### src/rtl/fetch_pkg.sv
// Shared constants and types for the instruction-fetch stage.
package fetch_pkg;

    localparam int INSTR_W = 24;

    localparam logic [3:0] OP_RTYPE  = 4'b0001;
    localparam logic [3:0] OP_ITYPE  = 4'b0010;
    localparam logic [3:0] OP_BRANCH = 4'b1000;
    localparam logic [3:0] OP_JUMP   = 4'b0100;
    localparam logic [3:0] OP_LOAD   = 4'b1100;
    localparam logic [3:0] OP_STORE  = 4'b0011;

    localparam logic [INSTR_W-1:0] BUBBLE_WORD = 24'hF00000;
    localparam logic [INSTR_W-1:0] HALT_WORD   = 24'h000000;

    typedef enum logic [1:0] {
        RUN,
        FLUSH,
        HALT
    } fetch_state_t;

    function automatic logic is_halt(input logic [INSTR_W-1:0] word);
        return word == HALT_WORD;
    endfunction

endpackage

### src/rtl/fetch_skid_buf.sv
// One-entry holding register for a fetch response that lands while decode is stalled.
module fetch_skid_buf
    import fetch_pkg::*;
#(
    parameter int PC_W = 16
) (
    input  logic               clk,
    input  logic               rst_n,
    input  logic               push,
    input  logic               pop,
    input  logic               clear,
    input  logic [INSTR_W-1:0] push_data,
    input  logic [PC_W-1:0]    push_pc,
    output logic               full,
    output logic [INSTR_W-1:0] data,
    output logic [PC_W-1:0]    pc
);

    always_ff @(posedge clk) begin
        if (!rst_n || clear) begin
            full <= 1'b0;
        end else if (push) begin
            full <= 1'b1;
        end else if (pop) begin
            full <= 1'b0;
        end
    end

    // Payload is qualified by full, so it needs no reset.
    always_ff @(posedge clk) begin
        if (push) begin
            data <= push_data;
            pc   <= push_pc;
        end
    end

endmodule

### src/rtl/fetch_unit.sv
// Instruction fetch: owns the PC, reads synchronous imem, feeds decode with
// stall, redirect and halt-word handling.
module fetch_unit
    import fetch_pkg::*;
#(
    parameter int                 PC_W     = 16,
    parameter logic [PC_W-1:0]    RESET_PC = '0,
    parameter logic [INSTR_W-1:0] BUBBLE   = BUBBLE_WORD
) (
    input  logic               clk,
    input  logic               rst_n,
    input  logic               stall,
    input  logic               redirect_valid,
    input  logic [PC_W-1:0]    redirect_pc,
    output logic               imem_req,
    output logic [PC_W-1:0]    imem_addr,
    input  logic [INSTR_W-1:0] imem_rdata,
    output logic [INSTR_W-1:0] instruction,
    output logic               instr_valid,
    output logic [PC_W-1:0]    pc_out,
    output logic               halted
);

    fetch_state_t state_q, state_d;

    logic [PC_W-1:0]    pc_q;
    logic               resp_pending;
    logic [PC_W-1:0]    resp_pc_p1;

    logic               skid_full;
    logic [INSTR_W-1:0] skid_data;
    logic [PC_W-1:0]    skid_pc;

    logic               redir;
    logic               resp_live;
    logic               src_vld;
    logic [INSTR_W-1:0] src_data;
    logic [PC_W-1:0]    src_pc;
    logic               halting;
    logic               skid_push;
    logic               skid_pop;

    // Once halted only reset restarts fetch, so a late redirect is ignored.
    assign redir     = redirect_valid && (state_q != HALT);
    assign resp_live = resp_pending && (state_q == RUN);
    assign src_vld   = skid_full || resp_live;
    assign src_data  = skid_full ? skid_data : imem_rdata;
    assign src_pc    = skid_full ? skid_pc : resp_pc_p1;
    assign halting   = (state_q == RUN) && !redirect_valid && !stall && src_vld && is_halt(src_data);

    assign skid_push = resp_live && stall && !redir;
    assign skid_pop  = skid_full && !stall && !redir;

    assign imem_addr = pc_q;
    assign halted    = (state_q == HALT);

    fetch_skid_buf #(
        .PC_W(PC_W)
    ) u_skid (
        .clk      (clk),
        .rst_n    (rst_n),
        .push     (skid_push),
        .pop      (skid_pop),
        .clear    (redir),
        .push_data(imem_rdata),
        .push_pc  (resp_pc_p1),
        .full     (skid_full),
        .data     (skid_data),
        .pc       (skid_pc)
    );

    always_comb begin
        state_d  = state_q;
        imem_req = 1'b0;
        case (state_q)
            RUN: begin
                imem_req = !stall && !halting;
                if (redir) begin
                    state_d = FLUSH;
                end else if (halting) begin
                    state_d = HALT;
                end
            end
            FLUSH: begin
                imem_req = !stall;
                if (redir) begin
                    state_d = FLUSH;
                end else if (!stall) begin
                    state_d = RUN;
                end
            end
            HALT: begin
                imem_req = 1'b0;
            end
            default: begin
                state_d = RUN;
            end
        endcase
    end

    // Stage p0: request issue and PC update.
    always_ff @(posedge clk) begin
        if (!rst_n) begin
            state_q      <= RUN;
            pc_q         <= RESET_PC;
            resp_pending <= 1'b0;
        end else begin
            state_q      <= state_d;
            resp_pending <= imem_req && !redir;
            if (redir) begin
                pc_q <= redirect_pc;
            end else if (imem_req) begin
                pc_q <= pc_q + 1'b1;
            end
        end
    end

    always_ff @(posedge clk) begin
        if (imem_req) begin
            resp_pc_p1 <= pc_q;
        end
    end

    // Stage p1: response (or skid entry) registered onto the decode interface.
    always_ff @(posedge clk) begin
        if (!rst_n) begin
            instruction <= BUBBLE;
            instr_valid <= 1'b0;
            pc_out      <= '0;
        end else if (redir) begin
            instruction <= BUBBLE;
            instr_valid <= 1'b0;
        end else if (state_q == HALT || stall) begin
            instruction <= instruction;
            instr_valid <= instr_valid;
        end else if (src_vld) begin
            instruction <= src_data;
            instr_valid <= 1'b1;
            pc_out      <= src_pc;
        end else begin
            instruction <= BUBBLE;
            instr_valid <= 1'b0;
        end
    end

endmodule

### config.mk
export PLATFORM = ihp-sg13g2
export DESIGN_NAME = fetch_unit
export DESIGN_NICKNAME = d
export VERILOG_FILES = /design/src/rtl/fetch_pkg.sv /design/src/rtl/fetch_skid_buf.sv /design/src/rtl/fetch_unit.sv
export SDC_FILE = /design/constraint.sdc
export NUM_CORES = 1
export LEC_CHECK = 0
export BUFFER_PORTS_ARGS = -buffer_cell sg13g2_buf_2
export CORE_ASPECT_RATIO = 1.75
export CORE_MARGIN = 22
export CORE_UTILIZATION = 40
export CTS_CLUSTER_DIAMETER = 60
export CTS_CLUSTER_SIZE = 7
export DETAILED_ROUTE_END_ITERATION = 7
export SLEW_MARGIN = 40
export SYNTH_ARGS = -nofsm -noshare
export SYNTH_HDL_FRONTEND = slang
export SYNTH_SLANG_ARGS = --single-unit
export TNS_END_PERCENT = 5
### constraint.sdc
create_clock -name clk -period 3.5 [get_ports clk]
set_input_delay 0.7 -clock clk [delete_from_list [all_inputs] [get_ports clk]]
set_output_delay 0.7 -clock clk [all_outputs]
set_load 0.01 [all_outputs]
[Word-level counts from Yosys, hierarchy flattened]
Cells that the tools add are included.
Word-level totals
  word-level logic and storage cells: 61
  input port bits: 44
  output and inout bits: 59
  flip-flop bits (word level): 117
Cells by class
  add/sub/neg operators: 1
  mux-type cells: 14
  reductions and logical operators: 27
  bitwise operators: 4
  equal/unequal tests: 5
Operators with widths (count)
  $mux W16: 3
  $mux W24: 2
  $logic_not A24 Y1: 1
  $add A16 B1 Y16 const B: 1
  $logic_and A1 B1 Y1: 12
  $mux W2: 4
  $ne A3 B3 Y1 const B: 2
  $pmux W2 S3: 1
  $reduce_and A3 Y1: 2
  $logic_not A1 Y1: 5
  $not A1 Y1: 4
  $reduce_bool A2 Y1: 2
  $logic_or A1 B1 Y1: 3
  $mux W1: 3
  $eq A2 B1 Y1 const B: 1
  $eq A2 B2 Y1 const B: 1
  $logic_not A2 Y1: 1
  $ne A2 B2 Y1 const B: 1
  $pmux W1 S2: 1
  $reduce_or A2 Y1: 1

[Longest topological paths before layout]
Gate-level depths: netlist of the first run.
  depth in word-level cells: 10
  gate-level depth with buffers: 10
  depth with buffers taken out: 7

[By module]
Synthesis of the first run repeated with hierarchy kept, for this count alone.
Unflattened totals
  cells, all modules: 506
  area, all modules: 10181.5 µm²
Modules (own cells, without submodules)
  fetch_unit: area each 7178.7 µm², cells each 415, sequential area each 3723.1 µm², times used 1
  fetch_skid_buf: area each 3002.8 µm², cells each 91, sequential area each 2008.5 µm², times used 1

[Least setup slack after synthesis of the first run]
Ideal clock, no wire load.
  path kind: input -> output
  from: input stall
  to: output imem_req
  buffers on the path: 3
  arrival: 1.515 ns
  slack: 1.285 ns
  data required time: 2.800 ns
  stages on the path: 8
  cell sequence: buf_8 > or2_1 > buf_4 > or4_1 > nor4_2 > a21o_1 > buf_8 > inv_1
Between the ends
  cells in the longest elaborated chain, start to end: 7
RTL lines
  from (decl): RTL line fetch_unit.sv:12  | input logic stall,
  $logic_not A1 Y1 (*)
  $logic_and A1 B1 Y1 (3 in a row): RTL line fetch_unit.sv:49  | assign halting = (state_q == RUN) && !redirect_valid && !stall && src_vld && is_halt(src_data);
  $logic_not A1 Y1: RTL line fetch_unit.sv:77  | imem_req = !stall && !halting;
  $logic_and A1 B1 Y1: RTL line fetch_unit.sv:77
  $pmux W1 S2 (*): RTL line fetch_unit.sv:75  | case (state_q)
  to (decl): RTL line fetch_unit.sv:15  | output logic imem_req,
Mark *: on every way between the ends. The rest lies on a longest branch, timed or not.

[Worst setup path after layout of the first run]
  from: register u_skid.full
  to: output imem_req
Between the ends
  cells in the longest elaborated chain, start to end: 6
  elaborated cells on any way between the ends: 8
  classes of those cells: mux (2); reduce/logical (6)
RTL lines
  from (decl): RTL line fetch_skid_buf.sv:14  | output logic full,
  from (signal assigned): RTL line fetch_skid_buf.sv:21  | full <= 1'b0;
  from (signal assigned): RTL line fetch_skid_buf.sv:23  | full <= 1'b1;
  from (signal assigned): RTL line fetch_skid_buf.sv:25  | full <= 1'b0;
  $mux W24 / $logic_or A1 B1 Y1 (equally long branches): RTL line fetch_unit.sv:47, fetch_unit.sv:46
  $logic_not A24 Y1 / $logic_and A1 B1 Y1 (equally long branches): RTL line fetch_pkg.sv:23, fetch_unit.sv:49
  $logic_and A1 B1 Y1 (*): RTL line fetch_unit.sv:49
  $logic_not A1 Y1 (*): RTL line fetch_unit.sv:77
  $logic_and A1 B1 Y1 (*): RTL line fetch_unit.sv:77
  $pmux W1 S2 (*): RTL line fetch_unit.sv:75
Marks and branches as above.

==> flow_summary.ini, run 1 <==
[worst_hold_path]
holdPathStages = 2
min_to = resp_pc_p1[8]$_DFFE_PP_
hp-class = reg2reg
hp-start = resp_pc_p1[8]$_DFFE_PP_

[floorplanning]
start_util_pct = 40.3
fp.coreArea_um2 = 26700
die_h_um = 261
tap_cells = 0
top_level_ports = 103
die_w_um = 168
rows = 57
dieArea_um2 = 43800

[worst_setup_path]
ff2ff_path_depth = 9
critPathRequiredTime_ns = 2.80
max_stage_delay_ns = 0.26
cp-end-kind = primary output
r2r-end = resp_pc_p1[12]$_DFFE_PP_
crit_path_start_kind = flip-flop
reg2reg_slack_ns = 1.51
path_cells = buf_1, buf_1, buf_1, nand3_1, a22oi_1, a21o_1, inv_1, buf_2
crit_arrival_ns = 1.82
path_max_fanout = 8
slowest_stage = a21o_1
critPathMostFrequentCell = buf_1
criticalPathCategory = reg2out
r2r-start = u_skid.full$_SDFFE_PP0P_

[drt]
num_vias = 4884
drc = 0
drt_iter0_drc = 227
drt-total-wl_um = 23300
drt-wirelength-per-cell_um = 26.3
routed_via_density = 5.52
drtAntennaViolNets = 0
first_pass_iters = 4

[layout]
nets = 919
fin_area_um2 = 13900
drive_gt1_share_pct = 19.0
fin_cells = 884
antennaDiodeCount = 0
area_growth_pct = 29.5
mostFrequentLayoutCells = dfrbpq_1, tiehi, buf_2, nor2_1, a21oi_1

[sta]
min_period_ns = 2.52
slew_viol_final = 0
final_hold_viol_count = 0
grt_setup_unrepaired = no
finClkSkew_ns = 0.00676
setup_tns_ns = 0
fanout_violations = 1
worst_slew_pin_slew_ns = 0.506
fmax_mhz = 397
setup_violations = 0
fin_crit_sh_pct = 71.9
slew_headroom_pct = 79.8

[synth]
synth_area_um2 = 10800
netlist_instances = 600
yosysWarnings = 1
avgSynthCellArea_um2 = 17.9
ys_seq_elements = 117
synth_seq_area_share_pct = 53.3
yosysUniqueCellTypes = 33

[clock_network]
postCtsSetupRepairBufs = 0
clock_path_buffers = 3
numCtsBuffers = 49
htreeDepth = 5
cts.sinks = 117
ctsResizeCount = 0
clkTransAtPathRegs_ns = 0.02
clk_latency_ns = 0.36
cts_hold_buffers = 0
cts_root_buf = buf_8
cts_tree = done

[pwr]
clock_power_share_pct = 45.2
p_per_area_nw_per_um2 = 300
power_switching_uw = 718
sw_frac_of_total_pct = 17.2
comb_power_share_pct = 5.8
leakage_nw = 875
ir_drop_uv = 13800
p_int_mw = 3.47
seqPwrFrac_pct = 49.0

[global_route]
grtUsageTotal_pct = 7.24
antenna_found_initial = 0
grt_pass1_wl_um = 35200
grt-ovfl-total = 0
grt_max_degree = 17
grt_pass1_vias = 5019

[placed_design]
gp_congestion = 0.550
numPortBuffers = 102
place_area_um2 = 12400
post-dp-hpwl_um = 18400
dp_cells = 824

[flow_run]
cap_violations = 0

[run_status]
outcome = finished with violations
violations = max-fanout violations
[cells in the mapped netlist, drive strengths merged]
| cell type | n | share of area (%) |
|---|---|---|
| tiehi | 1 | 0.067 |
| a22oi | 21 | 2.1 |
| nand4 | 9 | 0.91 |
| nor4 | 10 | 1.1 |
| nor2 | 71 | 4.8 |
| mux2 | 57 | 9.7 |
| nand3 | 14 | 1.2 |
| a21o | 2 | 0.24 |
| nand3b | 3 | 0.35 |
| or2 | 4 | 0.34 |
| dfrbpq | 117 | 53 |
| and4 | 7 | 1.0 |
| or4 | 5 | 0.67 |
| and2 | 6 | 0.51 |
| nand2b | 8 | 0.67 |
| or3 | 2 | 0.24 |
| nor3 | 13 | 1.3 |
| dlygate4sd2 | 1 | 0.13 |
| o21ai | 45 | 3.8 |
| nand2 | 40 | 2.7 |
| inv | 11 | 0.56 |
| and3 | 2 | 0.24 |
| a21oi | 60 | 5.1 |
| nor2b | 35 | 3.0 |
| buf | 50 | 5.2 |
| a221oi | 6 | 0.81 |
[kinds of logic (layout without fill, tap and decap cells)]
logic type | Yosys count | in the layout | synth area share, %
flip-flops | 117 | 117 | 53.3
buffers and inverters | 62 | 230 | 5.90
other | 1 | 117 | 0.0674
AO/OA/AOI/OAI | 134 | 134 | 12.0
multiplexers | 57 | 57 | 9.73
AND/OR/NAND/NOR | 229 | 229 | 19.0
[sequential cells by signal, indices dropped and copies added (netlist names)]
| signal | flops |
|---|---|
| state_q | 2 |
| resp_pending | 1 |
| u_skid.pc | 16 |
| pc_out | 16 |
| imem_addr | 16 |
| u_skid.full | 1 |
| instr_valid | 1 |
| u_skid.data | 24 |
| instruction | 24 |
| resp_pc_p1 | 16 |
[cell type report]
cell class              count  area [um2]
fillers                  1539       12800
tie cells                 117         849
multi-input cells         420        4390
repair buffers            159        1340
inverters                  11        59.9
flip-flops and latches    117        5730
clock buffers              49        1500
clock inverters            11        59.9
[per-layer routing]
layer   routed length (um)  GRT usage, %  vias up
Metal4                 970             0        2
Metal3                9110          9.78       75
Metal2               13200          20.4     2160
Metal5                   3             0        -
Metal1                   -             -     2647
[power groups by stage]
stage                     Clock [mW]  Sequential (mW)  Combinational [mW]
final                           1.89             2.05               0.243
after global routing            1.98             2.06               0.271
after CTS                       1.91             2.05               0.243
after detailed placement           0             2.07               0.240
after global placement             0             2.06               0.240
after floorplan                    0             2.04               0.172
[worst max-delay path: cells and delay by family (launching register included)]
| kind | cells | cell delay [ns] |
|---|---|---|
| buffers and inverters | 5 | 0.69 |
| AOI/OAI and AO/OA | 2 | 0.40 |
| DFF | 1 | 0.23 |
| and+or+nand+nor | 1 | 0.13 |
[worst max-delay path by stage]
stage	end	slack, ns	start
after detailed placement	imem_req	0.99	imem_rdata[21]
final	imem_req	0.98	u_skid.full$_SDFFE_PP0P_
after global routing	imem_req	0.81	u_skid.full$_SDFFE_PP0P_
after floorplan	imem_req	1.29	stall
after CTS	imem_req	0.97	u_skid.full$_SDFFE_PP0P_
after global placement	imem_req	1.0	imem_rdata[21]
[stage by stage]
stage                     setup slack [ns]  utilization, %  power [mW]  hold WS (ns)
after floorplan                       1.29               -        2.21         0.270
after global placement               0.996            46.3        2.30         0.302
after detailed placement             0.991            46.3        2.31         0.310
after CTS                            0.973            52.2        4.20         0.317
after global routing                 0.805            52.2        4.31         0.326
final                                0.984            52.2        4.18         0.309
Note: power is estimated with default switching activity, not from simulation.
==> run 2, diff against run 1 <==
Settings changed: ABC_AREA set to 1.
Clock period 3.5 ns to 2.6 ns, I/O delays scaled along.
==> flow_summary.ini, run 2 <==
[run_status]
outcome = finished with violations
violations = max-fanout violations

[global_route]
grt_max_degree = 17
grt_pass1_wl_um = 31400
grtUsageTotal_pct = 6.87
grt_pass1_vias = 4787
grt-ovfl-total = 0
antenna_found_initial = 0

[clock_network]
cts_tree = done
clock_path_buffers = 3
htreeDepth = 5
clkTransAtPathRegs_ns = 0.02
postCtsSetupRepairBufs = 0
numCtsBuffers = 49
cts_root_buf = buf_8
clk_latency_ns = 0.36
cts.sinks = 117

[sta]
min_period_ns = 2.35
fanout_violations = 1
fmax_mhz = 426
setup_tns_ns = 0
fin_crit_sh_pct = 90.4
slew_viol_final = 0
slew_headroom_pct = 87.2
layout_setup_ws_ns = 0.251
grt_setup_unrepaired = no
finClkSkew_ns = 0.00355
final_hold_viol_count = 0
setup_violations = 0
worst_slew_pin_slew_ns = 0.321

[layout]
area_growth_pct = 34.4
nets = 953
reg.largest.list = instruction (24), u_skid.data (24)
drive_gt1_share_pct = 17.8
mostFrequentLayoutCells = dfrbpq_1, tiehi, nand2_1, buf_2, o21ai_1
antennaDiodeCount = 0
fin_cells = 918

[worst_setup_path]
critPathMostFrequentCell = buf_2
r2r-end = imem_addr[0]$_SDFFE_PN0P_
crit_arrival_ns = 1.83
criticalPathCategory = reg2out
critPathRequiredTime_ns = 2.08
max_stage_delay_ns = 0.25
ff2ff_path_depth = 13
r2r-start = u_skid.full$_SDFFE_PP0P_
path_cells = buf_2, buf_1, o21ai_1, nor3_1, nor2b_1, nand2_1, nor2_1, nor2b_2, buf_2, buf_2
crit_path_start_kind = flip-flop
path_max_fanout = 8
slowest_stage = dfrbpq_1
cp-end-kind = primary output
reg2reg_slack_ns = 0.66

[pwr]
p_per_area_nw_per_um2 = 411
power_mw = 5.48
ir_drop_uv = 5600
leakage_nw = 754

[placed_design]
gp_congestion = 0.528
post-dp-hpwl_um = 16300
numPortBuffers = 102
dp_slack_ns = 0.469
dp_cells = 858

[flow_run]
cap_violations = 0

[synth]
synthFlopType = dfrbpq_1
synth_area_um2 = 9930
yosysWarnings = 1
synth.top_cell.area_share_pct = 57.7
synth_seq_area_share_pct = 57.7
synth_common_cells = dfrbpq_1, nand2_1, o21ai_1
avgSynthCellArea_um2 = 15.9
yosysUniqueCellTypes = 27
synth_area_leaders = dfrbpq_1, o21ai_1, nand2_1
yosysTopAreaCell = dfrbpq_1
netlist_instances = 626
synth.most_common_cell = dfrbpq_1
ys_seq_elements = 117

[drt]
drt-wirelength-per-cell_um = 22.5
dr_wl_metal3_um = 8800
drt-total-wl_um = 20600
drc = 0
first_pass_iters = 5
wl_metal4_um = 554
num_vias = 4776
routed_via_density = 5.20
wirelength_metal2_um = 11300
drt_iter0_drc = 223
drtAntennaViolNets = 0

[worst_hold_path]
holdPathStages = 2
min_to = u_skid.pc[2]$_DFFE_PP_
hp-class = reg2reg
hp-start = u_skid.pc[2]$_DFFE_PP_

[floorplanning]
die_h_um = 252
start_util_pct = 41.0
rows = 54
tap_cells = 0
dieArea_um2 = 41200
fp.coreArea_um2 = 24200
die_w_um = 163
top_level_ports = 103
==> run 2: cell types whose count changed after synthesis, moves of 7 or more <==
cell | previous run | this run
buf_8 | 9 | 0
inv_1 | 11 | 65
mux2_1 | 50 | 4
mux2_2 | 7 | 0
nand2_1 | 39 | 108
nand4_1 | 9 | 2
nor2_1 | 71 | 61
nor2b_1 | 35 | 3
nor3_1 | 10 | 2
nor4_1 | 9 | 1
o21ai_1 | 45 | 103
==> run 2: stage by stage <==
stage	hold WS (ns)	area, um2	util, %
finish	0.288	13300	55.1
CTS	0.289	13300	55.1
global route	0.308	13300	55.1
global placement	0.279	11800	48.6
floorplan	0.268	10800	-
detailed placement	0.282	11800	48.6
==> run 2: cell families (layout without fill, tap and decap cells) <==
logic type	count (synthesis)	count (layout)	share of synthesized area, %
compound gates	187	187	17.7
xor+xnor	5	5	0.731
buf+inv	105	281	6.80
flops	117	117	57.7
mux	4	4	0.731
other cells	1	117	0.0731
simple gates	207	207	16.2
==> run 2: worst max-delay path, delay by kind of cell, from the launching register on <==
| kind | cells | cell delay, ns |
|---|---|---|
| flip-flops | 1 | 0.25 |
| AO/OA/AOI/OAI | 1 | 0.17 |
| AND/OR/NAND/NOR | 5 | 0.52 |
| buffers and inverters | 4 | 0.53 |
==> run 2: area by class of cell <==
type / count / area (um2)
fillers: 1372 / 10900
flip-flops and latches: 117 / 5730
multi-input cells: 403 / 3520
clock buffers: 49 / 1500
repair buffers: 155 / 1320
tie cells: 117 / 849
inverters: 66 / 361
clock inverters: 11 / 59.9
==> run 2: worst max path at each step <==
stage	depth (start not counted)	from	to	slack (ns)
detailed placement	12	imem_rdata[20]	imem_req	0.47
CTS	10	u_skid.full$_SDFFE_PP0P_	imem_req	0.13
finish	10	u_skid.full$_SDFFE_PP0P_	imem_req	0.25
global route	11	u_skid.full$_SDFFE_PP0P_	imem_req	0.002
floorplan	11	imem_rdata[20]	imem_req	0.78
global placement	14	imem_rdata[13]	imem_addr[13]$_SDFFE_PN0P_	0.47
==> run 2: what timing repair did <==
item                       in CTS  in global routing
gates resized for setup         0                  2
setup endpoints to repair       0                  1
hold buffers                    0                  0
==> run 2: layer usage <==
metal	vias to the layer above	part of all wire, %	track usage, %
Metal5	-	0.0097	0
Metal4	2	2.7	0.0972
Metal3	82	43	10.4
Metal2	2066	55	17.7
Metal1	2626	-	-
==> run 2: report_power, final <==
| part | switching [mW] | internal, mW |
|---|---|---|
| logic | 0.155 | 0.0980 |
| clock network | 0.703 | 1.83 |
| registers | 0.0565 | 2.63 |
==> run 3, diff against run 2 <==
Settings changed: PLACE_DENSITY_LB_ADDON set to 0.25, SLEW_MARGIN 40 to unset.
==> flow_summary.ini, run 3 (synthesized netlist as in run 2, its figures left out) <==
[drt]
routed_via_density = 5.33
drc = 0
drt-wirelength-per-cell_um = 23.9
drt_iter0_drc = 239
drtAntennaViolNets = 0
first_pass_iters = 5
num_vias = 4902
drt-total-wl_um = 21900

[global_route]
grt_pass1_vias = 4948
antenna_found_initial = 0
grtUsageTotal_pct = 7.36
grt_max_degree = 17
grt_pass1_wl_um = 33800
grt-ovfl-total = 0

[layout]
antennaDiodeCount = 0
drive_gt1_share_pct = 17.3
fin_area_um2 = 13300
nets = 954
nFillCells = 1386
mostFrequentLayoutCells = dfrbpq_1, tiehi, nand2_1, o21ai_1, buf_2
seq_area_um2 = 5730
area_growth_pct = 34.4
reg.largest.list = instruction (24), u_skid.data (24)
multi_input_area_um2 = 3520

[worst_setup_path]
critPathMostFrequentCell = nor2_1
cp-end-kind = primary output
reg2reg_slack_ns = 0.49
r2r-end = imem_addr[1]$_SDFFE_PN0P_
slowest_stage = dfrbpq_1
crit_arrival_ns = 1.85
ff2ff_path_depth = 15
criticalPathCategory = reg2out
crit_path_start_kind = flip-flop
critPathBufInv = 3
max_stage_delay_ns = 0.25
path_max_fanout = 7
r2r-start = u_skid.full$_SDFFE_PP0P_
path_cells = buf_1, buf_1, o21ai_1, nor2_1, nand2_1, nor2_1, nand2_1, nor2_1, nor2b_2, buf_2
startpoint = u_skid.full$_SDFFE_PP0P_
critPathRequiredTime_ns = 2.08
path_delay_family = simple AND/OR/NAND/NOR gates

[sta]
slew_headroom_pct = 88.9
setup_tns_ns = 0
layout_setup_ws_ns = 0.233
min_period_ns = 2.37
grt_setup_unrepaired = no
fanout_violations = 1
worst_slew_pin_slew_ns = 0.279
setup_violations = 0
finClkSkew_ns = 0.0121
final_hold_viol_count = 0
worst_hold_slack_ns = 0.286
fin_crit_sh_pct = 91.0
fmax_mhz = 423
slew_viol_final = 0

[clock_network]
clk_latency_ns = 0.37
cts_root_buf = buf_8
cts.sinks = 117
cts_tree = done
htreeDepth = 5
numCtsBuffers = 49
clock_path_buffers = 3
cts_hold_buffers = 0
clkTransAtPathRegs_ns = 0.02
postCtsSetupRepairBufs = 0

[pwr]
p_per_area_nw_per_um2 = 412
ir_drop_uv = 10300
leakage_nw = 753

[worst_hold_path]
min_to = u_skid.pc[4]$_DFFE_PP_
hp-class = reg2reg
holdPathStages = 2
hp-start = u_skid.pc[4]$_DFFE_PP_

[placed_design]
dp_slack_ns = 0.340
post-dp-hpwl_um = 17400
gp_congestion = 0.533
place_area_um2 = 11800
numPortBuffers = 102

[run_status]
violations = max-fanout violations
outcome = finished with violations

[floorplanning]
die_h_um = 252
top_level_ports = 103
die_w_um = 163
tap_cells = 0
fp.coreArea_um2 = 24200
dieArea_um2 = 41200
start_util_pct = 41.0
rows = 54

[flow_run]
cap_violations = 0
[run 3: repair_timing]
item,4_1_cts,5_1_grt
endpoints found under the setup margin,0,1
gates resized for setup,0,1
hold endpoints to repair,0,0
[run 3: report_power, final]
group | switching, mW | internal (mW) | total [mW]
Sequential | 0.0559 | 2.63 | 2.69
Clock | 0.712 | 1.83 | 2.54
Combinational | 0.159 | 0.0978 | 0.257
Total | 0.928 | 4.56 | 5.49
[run 3: routing by layer]
layer | vias to the layer above | GRT usage (%) | routed length [um]
Metal2 | 2174 | 20.0 | 12500
Metal5 | - | 0 | 0
Metal1 | 2631 | - | -
Metal4 | 0 | 0.0756 | 539
Metal3 | 97 | 10.4 | 8920
[run 3: per-stage QoR]
| stage | util, % | power, mW | cells |
|---|---|---|---|
| finish | 55.1 | 5.49 | 919 |
| global route | 55.1 | 5.66 | 919 |
| CTS | 55.1 | 5.51 | 919 |
| detailed placement | 48.6 | 2.96 | 859 |
| global placement | 48.6 | 2.94 | 859 |
| floorplan | - | 2.85 | 742 |
[run 3: layout make-up]
| class | instances | area share (%) |
|---|---|---|
| clock buffer | 49 | 11.3 |
| clock inverter | 11 | 0.449 |
| inverter | 66 | 2.71 |
| multi-input combinational | 403 | 26.4 |
| sequential | 117 | 43.0 |
| tie | 117 | 6.37 |
| timing repair buffer | 156 | 9.87 |
[run 3: worst min-delay path, stage by stage (launching register included)]
cell      delay [ns]
dfrbpq_1        0.17
nand2_1         0.04
o21ai_1         0.04
[run 3: worst max path at each step]
stage,slack [ns],end,cells after the start
after CTS,0.11,imem_req,11
after floorplan,0.78,imem_req,11
final,0.23,imem_req,10
after detailed placement,0.34,imem_addr[1]$_SDFFE_PN0P_,15
after global routing,0.001,imem_req,10
after global placement,0.44,imem_addr[14]$_SDFFE_PN0P_,14
